**config.mk**
```make
export PLATFORM = ihp-sg13g2
export DESIGN_NAME = sfi_pair_builder
export DESIGN_NICKNAME = d
export VERILOG_FILES = /design/src/rtl/sfi_pair_builder.sv
export SDC_FILE = /design/constraint.sdc
export NUM_CORES = 1
export LEC_CHECK = 0
export BUFFER_PORTS_ARGS = -buffer_cell sg13g2_buf_2
export CELL_PAD_IN_SITES_DETAIL_PLACEMENT = 1
export CELL_PAD_IN_SITES_GLOBAL_PLACEMENT = 1
export CORE_UTILIZATION = 40
export CTS_CLUSTER_DIAMETER = 50
export DETAILED_ROUTE_END_ITERATION = 8
export MAX_ROUTING_LAYER = Metal4
export PLACE_DENSITY_LB_ADDON = 0.2
export SLEW_MARGIN = 20
export SYNTH_ARGS = -nofsm -noshare
export SYNTH_HDL_FRONTEND = slang
export SYNTH_SLANG_ARGS = --single-unit
```
**constraint.sdc**
```tcl
create_clock -name clk -period 1.8 [get_ports clk]
set_clock_uncertainty 0.1 [all_clocks]
set_input_delay 0.09 -clock clk [delete_from_list [all_inputs] [get_ports clk]]
set_output_delay 0.09 -clock clk [all_outputs]
set_load 0.1 [all_outputs]
```
**src/rtl/sfi_pair_builder.sv**
```systemverilog
// Sliding {prev, curr} instruction-pair builder for the SFI rewrite stage.
// Pairs are queued in a small circular FIFO and tagged when curr is a store.
module sfi_pair_builder #(
  parameter int unsigned DEPTH = 4,
  parameter logic [31:0] NOP   = 32'h0000_0000
) (
  input  logic        clk,
  input  logic        rst,
  input  logic        in_valid,
  output logic        in_ready,
  input  logic [31:0] in_instr,
  input  logic        in_last,
  output logic        out_valid,
  input  logic        out_ready,
  output logic [63:0] out_pair,
  output logic        out_store,
  output logic [15:0] pair_cnt,
  output logic [15:0] store_cnt
);

  localparam int unsigned AW = (DEPTH > 1) ? $clog2(DEPTH) : 1;
  localparam logic [AW:0] FULL = (AW + 1)'(DEPTH);

  function automatic logic is_store(input logic [31:0] instr);
    case (instr[31:26])
      6'h28, 6'h29, 6'h2A, 6'h2B, 6'h2C,
      6'h2D, 6'h2E, 6'h38, 6'h3C, 6'h3F: is_store = 1'b1;
      default:                           is_store = 1'b0;
    endcase
  endfunction

  // Each entry is {store tag, prev, curr}.
  logic [64:0]   mem [DEPTH];
  logic [AW-1:0] rd_ptr;
  logic [AW-1:0] wr_ptr;
  logic [AW:0]   count;
  logic [31:0]   prev;
  logic          push;
  logic          pop;
  logic          curr_store;

  // in_ready comes from the registered count only, so out_ready never reaches it.
  assign in_ready   = (count != FULL);
  assign out_valid  = (count != '0);
  assign push       = in_valid && in_ready;
  assign pop        = out_valid && out_ready;
  assign curr_store = is_store(in_instr);
  assign out_pair   = out_valid ? mem[rd_ptr][63:0] : 64'h0;
  assign out_store  = out_valid && mem[rd_ptr][64];

  always_ff @(posedge clk) begin
    if (push) begin
      mem[wr_ptr] <= {curr_store, prev, in_instr};
    end
  end

  always_ff @(posedge clk) begin
    if (rst) begin
      rd_ptr    <= '0;
      wr_ptr    <= '0;
      count     <= '0;
      prev      <= NOP;
      pair_cnt  <= 16'h0000;
      store_cnt <= 16'h0000;
    end else begin
      if (push) begin
        wr_ptr   <= wr_ptr + 1'b1;
        prev     <= in_last ? NOP : in_instr;
        pair_cnt <= pair_cnt + 16'h0001;
        if (curr_store) begin
          store_cnt <= store_cnt + 16'h0001;
        end
      end
      if (pop) begin
        rd_ptr <= rd_ptr + 1'b1;
      end
      case ({push, pop})
        2'b10:   count <= count + 1'b1;
        2'b01:   count <= count - 1'b1;
        default: count <= count;
      endcase
    end
  end

endmodule

```
# Word-level counts from Yosys, hierarchy flattened
# Memory sizes are Yosys's and may differ from the RTL's. A register that Yosys moved wholly into a read port is not among the register bits.
# Cells that the tools add are included.
[classes]
n_mux = 8
add_sub_neg = 6
reduce_logical = 7
n_eq_ne = 13
[ops]
columns = ["op", "n"]
rows = [
  ["64-bit two-way mux", 1],
  ["6-bit == test (second input constant)", 10],
  ["16-bit by 1-bit adder with 16-bit output (second input constant)", 2],
  ["32-bit two-way mux", 1],
  ["10-bit OR reduction", 1],
  ["3-bit one-hot mux with 2 select lines", 1],
  ["2-bit by 1-bit adder with 2-bit output (second input constant)", 2],
  ["2-bit two-way mux", 2],
  ["3-bit by 1-bit adder with 3-bit output (second input constant)", 1],
  ["1-bit logical AND", 3],
  ["1-bit two-way mux", 3],
  ["3-bit inequality test (second input constant)", 1],
  ["3-bit nonzero test", 1],
  ["3-bit by 1-bit subtractor with 3-bit output (second input constant)", 1],
  ["2-bit by 1-bit == test with 1-bit output (second input constant)", 1],
  ["2-bit == test (second input constant)", 1],
  ["2-bit AND reduction", 1],
  ["2-bit nonzero test", 1],
]
[word_totals]
inputBits = 37
register_bits = 71
mem_count = 1
mem_bits_rw = 260
out_inout_bits = 99
[memory_table]
columns = ["name", "depth", "word_bits", "read_ports", "rd_clocked_by_memory_dff", "wr", "line", "text"]
rows = [
  ["mem", 4, 65, 1, 1, 1, "33", "logic [64:0] mem [DEPTH];"],
]

# Depth between registers and ports, before layout
# Gate-level depths: netlist of the first run.
[depth]
word_depth = 4
ltp_mapped = 10

# Least setup slack after synthesis of the first run
# No wires, ideal clock.
[synth_timing]
path_type = "reg2reg"
from = "reg store_cnt[2]"
to = "reg store_cnt[12]"
arrival_ns = 1.331
synth_period_minus_slack_ns = 1.557
path_slack_ns = 0.243
path_stages_with_launch = 7
setup_ns = 0.126
path_cell_list = "dfrbpq_1 > and4_1 > buf_8 > nand3_1 > nor4_2 > a21o_1 > a21oi_1"
[synth_via]
elab_chain_len = 1
[synth_rtl]
columns = ["item", "line", "text"]
rows = [
  ["start: declaration", "18", "output logic [15:0] store_cnt"],
  ["start signal: assignment", "71", "store_cnt <= store_cnt + 16'h0001;"],
  ["16-bit by 1-bit adder with 16-bit output", "71", ""],
]
# Every way passes these cells.
# A chain may end at the register's enable or synchronous reset.

==> reports/qor.yml, run 1 <==
status: "finished with violations"
violations: "max-fanout violations"
drc: 0
clkTransAtPathRegs_ns: 0.02
wire_per_inst_um: 30.4
swShare_pct: 19.8
cts_inserted_buffers: 74
cap_violations: 0
r2r_end: "count[0]"
firstDrtPassIters: 4
areaGrowthSynthToFinish_pct: 33.9
power_density_mw_per_mm2: 681
cp.arrival_ns: 1.56
syn_area_mm2: 0.0282
rr_worst_depth: 7
power_frac_clock_pct: 38.5
layout_common_cells: "tiehi (333), dfrbpq_1 (331), mux2_1 (250)"
worstSetupEndpointType: "primary output"
antenna_left: 0
crit_end: "out_pair[17]"
core_mm2: 0.0691
clk_latency_ns: 0.40
max_slew_margin_pct: 85.4
synth_seq_cells: 333
setup_viol: 0
grt_antenna_before_repair: 0
slew_violations: 0
ys.flop_type: "dfrbpq_1"
dr_wl_metal4_um: 144
dieArea_mm2: 0.0903
viasPerCell: 5.47
first_iter_violations: 271
hp-class: "input pin to register"
io_buffers: 135
grt_setup_unrepaired: "true"
n_fill_cell: 3998
grt_max_degree: 17
crit_type: "register to primary output"
dieHeight_um: 301
p_sw_mw: 5.09
crit_fanout: 6
drive_above_1_share_pct: 16.8
dieWidth_um: 301
dp_hpwl_mm: 39.9
cts_tree: "done"
gp_congestion: 0.594
rows: 69
fin_nets: 1751
ys_seq_area_share_pct: 57.8
clkSinkCount: 333
tap-cell-count: 0
critPathRequiredTime_ns: 1.61
p_int_mw: 20.6
ys_warn_count: 1
metal2Wirelength_mm: 28.4
grt_usage_pct: 10.7
layout.area.seq_mm2: 0.0163
r2r-start: "count[0]"
min_period_over_period_pct: 97.4
cts-htree-levels: 4
cts_root_buf: "buf_8"
grt_overflow: 0
ios: 136
synthDistinctLibCells: 36
hold_slack_ns: 0.154
netlist_instances: 1097
leakagePower_nw: 2150
fmax_mhz: 571
power_mw: 25.7
routed_wl_mm: 53.4
grt_pass1_vias: 11100
seqPwrFrac_pct: 47.0
peakVddDrop_v: 0.0106
grt_pass1_wl_mm: 82.5
worst_pin_slew_ns: 0.367
multiInputGateArea_mm2: 0.0104
clockBufferDepth: 3
routed-wl-metal3_mm: 24.9
start_kind: "register"
initial_core_util_pct: 40.8
avgSynthCellArea_um2: 25.7
mostFrequentLayoutCell: "tiehi"
num_vias: 9603
hold_violations: 0
drv_fanout: 1
diodes: 0
power_frac_comb_pct: 14.5
rrSetupSlack_ns: 0.19
finalCriticalPeriod_ns: 1.75
## critical path: stages (launching register included)
cell	delay, ns
dfrbpq_2	0.23
buf_2	0.19
buf_2	0.22
mux4_1	0.30
and2_1	0.13
buf_16	0.10
## power groups by stage
| stage | Clock, mW | Sequential (mW) | Combinational, mW |
|---|---|---|---|
| after floorplan | 0 | 12.0 | 2.65 |
| after global placement | 0 | 12.1 | 3.63 |
| after detailed placement | 0 | 12.2 | 3.67 |
| after CTS | 9.98 | 12.1 | 3.75 |
| after global routing | 10.3 | 12.2 | 3.96 |
| final | 9.90 | 12.1 | 3.72 |
## cell type report
cell class,count,share of cell area (%)
inverter,11,0.163
multi-input combinational,660,27.7
sequential,333,43.2
clock inverter,29,0.601
clock buffer,88,10.3
timing repair buffer,301,11.6
tie,333,6.40
## state kept, by name (all words and copies together) (netlist names), named ones only
signal and cells:
mem 260, rd_ptr 2, wr_ptr 2, store_cnt 16, pair_cnt 16, count 3, prev 32
## cells by family after synthesis
logic type,synth area share (%)
multiplexers,25.1
AND/OR/NAND/NOR,8.22
other,0.0257
flip-flops,57.8
XOR/XNOR,1.44
AO/OA/AOI/OAI,2.24
buffers and inverters,5.08
## metrics by stage
| step | cell area, um^2 | instances | worst slack [ns] | util, % | TNS [ns] |
|---|---|---|---|---|---|
| final | 37800 | 1755 | 0.0472 | 54.6 | 0 |
| after global routing | 37800 | 1755 | -0.0430 | 54.6 | -0.317 |
| after CTS | 37700 | 1753 | 0.0000459 | 54.6 | 0 |
| after detailed placement | 33000 | 1599 | 0.185 | 47.7 | 0 |
| after global placement | 33000 | 1599 | 0.240 | 47.7 | 0 |
| after floorplan | 30600 | 1429 | 0.243 | - | 0 |
## synth_stat cells, drive strengths merged (10+ instances only)
| master | number | area, um^2 |
|---|---|---|
| nand3 | 12 | 109 |
| mux2 | 254 | 4620 |
| inv | 11 | 61.7 |
| and2 | 69 | 626 |
| nand3b | 34 | 432 |
| mux4 | 65 | 2480 |
| xnor2 | 19 | 276 |
| o21ai | 15 | 136 |
| nor2 | 35 | 254 |
| nor4 | 10 | 120 |
| buf | 92 | 1370 |
| a21oi | 45 | 419 |
| nand2 | 51 | 370 |
| nand4 | 11 | 120 |
| dfrbpq | 333 | 16300 |
## worst min path at each step
stage                        to  cells after the start   startpoint  slack [ns]
floorplan               prev[0]                      2  in_instr[0]        0.11
global placement     mem[1][64]                      2   mem[1][64]        0.17
detailed placement   mem[0][27]                      2   mem[0][27]        0.18
CTS                 pair_cnt[1]                      3          rst        0.14
global route        pair_cnt[1]                      3          rst        0.14
finish              pair_cnt[1]                      3          rst        0.15
## per-layer routing
layer,vias up,share of wire [%],global-route usage (%)
Metal1,5217,-,-
Metal2,4353,53,18.2
Metal3,33,47,13.3
Metal4,0,0.27,0
Metal5,-,0,-
## repair_timing
item                                    CTS  global route
hold buffers                             37             0
pin swaps                                 0             1
setup buffers                             0             2
gates resized for setup                   4             7
endpoints found under the hold margin   179             0
endpoints found under the setup margin   51            30
No activity file was read; power rests on OpenSTA's default activity.
==> run 2, diff against run 1 <==
--- a/config.mk
+++ b/config.mk
@@ -9,6 +9,7 @@
 export CELL_PAD_IN_SITES_DETAIL_PLACEMENT = 1
 export CELL_PAD_IN_SITES_GLOBAL_PLACEMENT = 1
 export CORE_UTILIZATION = 40
+export CTS_BUF_LIST = sg13g2_buf_4
 export CTS_CLUSTER_DIAMETER = 50
 export DETAILED_ROUTE_END_ITERATION = 8
 export MAX_ROUTING_LAYER = Metal4
==> reports/qor.yml, run 2 (synthesized netlist as in run 1, its figures left out) <==
core_mm2: 0.0691  # unchanged
finalCriticalPeriod_ns: 1.72  # -0.0311 ns
grt_pass1_vias: 11100  # -0.55%
areaGrowthSynthToFinish_pct: 25.1
path_common_cell: "buf_4"
io_buffers: 135  # unchanged
cpPeakStageDelay_ns: 0.27  # -0.03 ns
grt_antenna_before_repair: 0  # unchanged
grtUsagemetal4_pct: 0.0142  # +0.014 points
cts-htree-levels: 4  # unchanged
grt_overflow: 0  # unchanged
seqPwrFrac_pct: 61.4  # +14 points
power_frac_clock_pct: 19.3  # -19 points
layout.cells.non_filler: 1757  # +0.11%
p_sw_mw: 4.21  # -17%
diodes: 0  # unchanged
cts_root_buf: "buf_4"
n_fill_cell: 4183  # +4.6%
layout.area.seq_mm2: 0.0163  # about the same
critPathRequiredTime_ns: 1.61  # about the same
cts_inserted_buffers: 74  # unchanged
num_vias: 9497  # -1.1%
dr_wl_metal4_um: 91  # -37%
antenna_left: 0  # unchanged
metal2Wirelength_mm: 27.7  # -2.2%
viasPerCell: 5.41  # -1.2%
layout_common_cells: "tiehi (333), dfrbpq_1 (329), mux2_1 (250)"
r2r-start: "count[1]"
first_iter_violations: 284  # +4.8%
worstSetupEndpointType: "primary output"
max_slew_margin_pct: 85.1  # -0.29 points
finalSetupTns_ns: 0  # unchanged
hp-class: "input pin to register"
peakVddDrop_v: 0.0129  # +21%
grtUsagemetal2_pct: 17.7  # -0.49 points
hold_violations: 0  # unchanged
clkTransAtPathRegs_ns: 0.05  # +0.03 ns
path_buf_inv: 3  # unchanged
crit_end: "out_pair[17]"
grt_max_degree: 17  # unchanged
multiInputGateArea_mm2: 0.0105  # about the same
routed_wl_mm: 52.6  # -1.6%
power_frac_comb_pct: 19.3  # +4.8 points
leakagePower_nw: 2220  # +3.5%
dieArea_mm2: 0.0903  # unchanged
rr_worst_depth: 7  # unchanged
critPathTopFamily: "buffers and inverters"
swShare_pct: 21.5  # +1.7 points
routed-wl-metal3_mm: 24.7  # -0.73%
dieHeight_um: 301  # unchanged
largest_reg_flops: 260  # unchanged
use_metal3_pct: 13.2  # -0.15 points
crit_chain: "buf_4 > buf_4 > mux4_1 > and2_1 > buf_16"
violations: "max-fanout violations"
min_period_over_period_pct: 95.6  # -1.7 points
grt_setup_unrepaired: "true"
final_cell_area_mm2: 0.0353  # -6.5%
placed_cell_area_mm2: 0.0330  # unchanged
wire_per_inst_um: 29.9  # -1.7%
dp_hpwl_mm: 39.9  # unchanged
top_regs: "mem x260, prev x32"
p_int_mw: 15.4  # -26%
cap_violations: 0  # unchanged
path_depth: 5  # unchanged
fmax_mhz: 581  # +1.8%
slew_violations: 0  # unchanged
cp_slowest_cell: "mux4_1"
rrSetupSlack_ns: 0.18  # about the same
start_kind: "register"
dp_cells: 1599  # unchanged
status: "finished with violations"
cp.arrival_ns: 1.53  # -0.03 ns
fin_nets: 1753  # +0.11%
setup_viol: 0  # unchanged
busiest_layer: "Metal2"
dieWidth_um: 301  # unchanged
firstDrtPassIters: 4  # unchanged
grt_pass1_wl_mm: 80.9  # -1.9%
power_density_mw_per_mm2: 555  # -19%
tap-cell-count: 0  # unchanged
clk_latency_ns: 0.45  # +0.05 ns
mostFrequentLayoutCell: "tiehi"
largest-register: "mem"
drive_above_1_share_pct: 17.5  # +0.66 points
clkSinkCount: 333  # unchanged
drv_fanout: 1  # unchanged
grt_usage_pct: 10.5  # -0.20 points
r2r_end: "count[0]"
initial_core_util_pct: 40.8  # unchanged
cts_tree: "done"
crit_fanout: 6  # unchanged
clockBufferDepth: 3  # unchanged
rows: 69  # unchanged
crit_type: "register to primary output"
worst_pin_slew_ns: 0.374  # +0.00737 ns
drc: 0  # unchanged
ios: 136  # unchanged
gp_congestion: 0.594  # unchanged
==> run 2: cell count changes in the layout (fill, tap and decap cells not counted), sizes merged <==
cell,delta
inv,+7
buf,-5
==> run 2: layout make-up <==
cell class	instances	area share [%]
multi-input combinational	660	29.6
clock inverter	36	0.859
tie	333	6.85
inverter	11	0.175
sequential	333	46.2
timing repair buffer	303	12.9
clock buffer	81	3.33
==> run 2: per-stage QoR <==
stage | utilization (%) | total power [mW] | hold WS, ns | setup WS [ns]
after global routing | 51.1 | 20.3 | 0.0572 | -0.0420
after floorplan | - | 14.6 | 0.108 | 0.243
after detailed placement | 47.7 | 15.8 | 0.177 | 0.185
after CTS | 50.9 | 19.6 | 0.0741 | 0.000852
after global placement | 47.7 | 15.8 | 0.172 | 0.240
final | 51.1 | 19.6 | 0.108 | 0.0783
==> run 2: timing repair <==
action                                 4_1_cts  5_1_grt
gates resized for setup                     13       27
pin swaps                                    1        1
setup endpoints to repair                   64       48
endpoints found under the hold margin      183        0
setup buffers                                4        0
hold buffers                                37        0
==> run 2: how the worst min path moves through the flow <==
stage / start / end / slack (ns) / cells past startpoint
after floorplan: in_instr[0] / prev[0] / 0.11 / 2
after global placement: mem[1][64] / mem[1][64] / 0.17 / 2
after detailed placement: mem[0][27] / mem[0][27] / 0.18 / 2
after CTS: rst / pair_cnt[1] / 0.07 / 3
after global routing: rst / pair_cnt[1] / 0.06 / 3
final: rst / pair_cnt[1] / 0.11 / 3
==> run 2: power groups by stage <==
stage | clock network, mW | logic (mW) | registers (mW)
global route | 4.17 | 4.01 | 12.1
finish | 3.79 | 3.77 | 12.0
floorplan | 0 | 2.65 | 12.0
global placement | 0 | 3.63 | 12.1
CTS | 3.83 | 3.78 | 12.0
detailed placement | 0 | 3.67 | 12.2
==> run 2: worst min-delay path, delay by kind of cell <==
kind	cells	cell delay [ns]
buffers and inverters	2	0.46
AND/OR/NAND/NOR	1	0.05
==> run 2: routing by layer <==
layer / share of wire (%) / vias up
Metal1: - / 5210
Metal2: 53 / 4266
Metal3: 47 / 21
Metal4: 0.17 / 0
Metal5: 0 / -
==> run 3, diff against run 2 <==
==> constraint.sdc (replaced) <==
create_clock -name clk -period 1.8 [get_ports clk]
set_clock_uncertainty 0.1 [all_clocks]
set_input_delay 0.18 -clock clk [delete_from_list [all_inputs] [get_ports clk]]
set_output_delay 0.18 -clock clk [all_outputs]
set_load 0.1 [all_outputs]
==> reports/qor.yml, run 3 (synthesized netlist as in run 1, its figures left out) <==
status: "complete, no violations"
cts_tree: "done"
cts_root_buf: "buf_4"
multiInputGateArea_mm2: 0.0105  # +0.36%
dp_cells: 1600  # +0.063%
antenna_left: 0  # unchanged
clkSinkCount: 333  # unchanged
cp.arrival_ns: 1.44  # -0.09 ns
largest_reg_flops: 260  # unchanged
first_iter_violations: 309  # +8.8%
clkTransAtPathRegs_ns: 0.05  # about the same
ios: 136  # unchanged
crit_type: "register to primary output"
grt_pass1_vias: 11000  # -0.98%
layout_common_cells: "tiehi (333), dfrbpq_1 (329), mux2_1 (250)"
slew_violations: 0  # unchanged
dieWidth_um: 301  # unchanged
wire_per_inst_um: 30.2  # +0.93%
power_mw: 19.3  # -1.5%
power_density_mw_per_mm2: 542  # -2.2%
grt_usage_pct: 10.6  # about the same
gp_congestion: 0.597  # +0.42%
worstSetupEndpointType: "primary output"
clk_latency_ns: 0.41  # -0.04 ns
placed_cell_area_mm2: 0.0334  # +1.2%
crit_fanout: 8  # +2
worst_slack_ns: 0.0781  # -0.000234 ns
drv_fanout: 0  # -1
core_mm2: 0.0691  # unchanged
fin_nets: 1749  # -0.23%
areaGrowthSynthToFinish_pct: 26.1
dieHeight_um: 301  # unchanged
cts-htree-levels: 3  # -1
drive_above_1_share_pct: 18.0  # +0.54 points
cap_violations: 0  # unchanged
diodes: 0  # unchanged
start_kind: "register"
initial_core_util_pct: 40.8  # unchanged
grt_overflow: 0  # unchanged
max_slew_margin_pct: 83.7  # -1.4 points
grt_antenna_before_repair: 0  # unchanged
mostFrequentLayoutCell: "tiehi"
firstDrtPassIters: 4  # unchanged
critPathRequiredTime_ns: 1.52  # -0.09 ns
hold_violations: 0  # unchanged
clockBufferDepth: 3  # unchanged
fmax_mhz: 581  # about the same
finalCriticalPeriod_ns: 1.72  # +0.000234 ns
rows: 69  # unchanged
leakagePower_nw: 2210  # -0.58%
grt_max_degree: 9  # -8
top_regs: "mem x260, prev x32"
viasPerCell: 5.43  # +0.39%
n_fill_cell: 4187  # +0.096%
cts_inserted_buffers: 65  # -12%
largest-register: "mem"
min_period_over_period_pct: 95.7  # about the same
place_ws_ns: 0.205  # +0.0205 ns
finalCoreUtilization_pct: 51.5  # +0.39 points
layout.cells.non_filler: 1749  # -0.46%
peakVddDrop_v: 0.00902  # -30%
setup_viol: 0  # unchanged
layout.area.seq_mm2: 0.0163  # unchanged
hp-class: "register to register"
drc: 0  # unchanged
io_buffers: 135  # unchanged
routed_wl_mm: 52.8  # +0.47%
grt_pass1_wl_mm: 81.3  # +0.39%
tap-cell-count: 0  # unchanged
final_cell_area_mm2: 0.0356  # +0.77%
grt_setup_unrepaired: "true"
num_vias: 9491  # -0.063%
dp_hpwl_mm: 40.7  # +2.0%
dieArea_mm2: 0.0903  # unchanged
worst_pin_slew_ns: 0.408  # +0.0342 ns
==> run 3: changes by cell type in the layout (fill, tap and decap cells not counted) <==
cell	delta
and2_1	-21
buf_2	-18
buf_8	+3
buf_4	-9
and2_2	+21
inv_1	+1
buf_16	+9
inv_2	+2
buf_1	+4
==> run 3: layout make-up <==
cell class              instances  share of cell area (%)
flip-flops and latches        333                    45.9
multi-input cells             660                    29.5
repair buffers                308                    14.1
tie cells                     333                    6.80
clock buffers                  65                    2.65
clock inverters                39                   0.908
inverters                      11                   0.173
==> run 3: final timing paths <==
| kind | from | end | slack, ns | depth (start not counted) |
|---|---|---|---|---|
| worst min register to register | mem[1][64] | mem[1][64] | 0.19 | 2 |
| worst min-delay path | mem[1][64] | mem[1][64] | 0.19 | 2 |
| worst max register to register | count[0] | prev[2] | 0.18 | 8 |
| worst max-delay path | register | out_pair[40] | 0.08 | 5 |
==> run 3: per-stage QoR <==
step / setup TNS (ns) / hold WS, ns
5_1_grt: -0.480 / 0.188
3_3_place_gp: 0 / 0.174
2_1_floorplan: 0 / 0.162
3_5_place_dp: 0 / 0.180
6_report: 0 / 0.195
4_1_cts: 0 / 0.195
==> run 3: metal layers <==
layer   routed length, um  track usage (%)  up-vias
Metal5                  0                -        -
Metal4                 89                0        0
Metal3              24400             13.0       20
Metal2              28300             18.1     4273
Metal1                  -                -     5198
==> run 3: critical path, cell delays in order (launching register included) <==
cell and delay (ns):
dfrbpq_2 0.25, buf_8 0.13, buf_16 0.10, mux4_1 0.31, and2_2 0.14, buf_16 0.09
==> run 3: power breakdown <==
part	switching [mW]	total [mW]	internal [mW]
logic	1.79	3.92	2.13
clock network	1.88	3.35	1.47
registers	0.444	12.0	11.6
==> run 3: what timing repair did <==
| action | 4_1_cts | 5_1_grt |
|---|---|---|
| gates resized for setup | 23 | 41 |
| endpoints found under the setup margin | 64 | 52 |
| endpoints found under the hold margin | 167 | 0 |
| setup buffers | 2 | 6 |
| hold buffers | 37 | 0 |
| pin swaps | 2 | 3 |
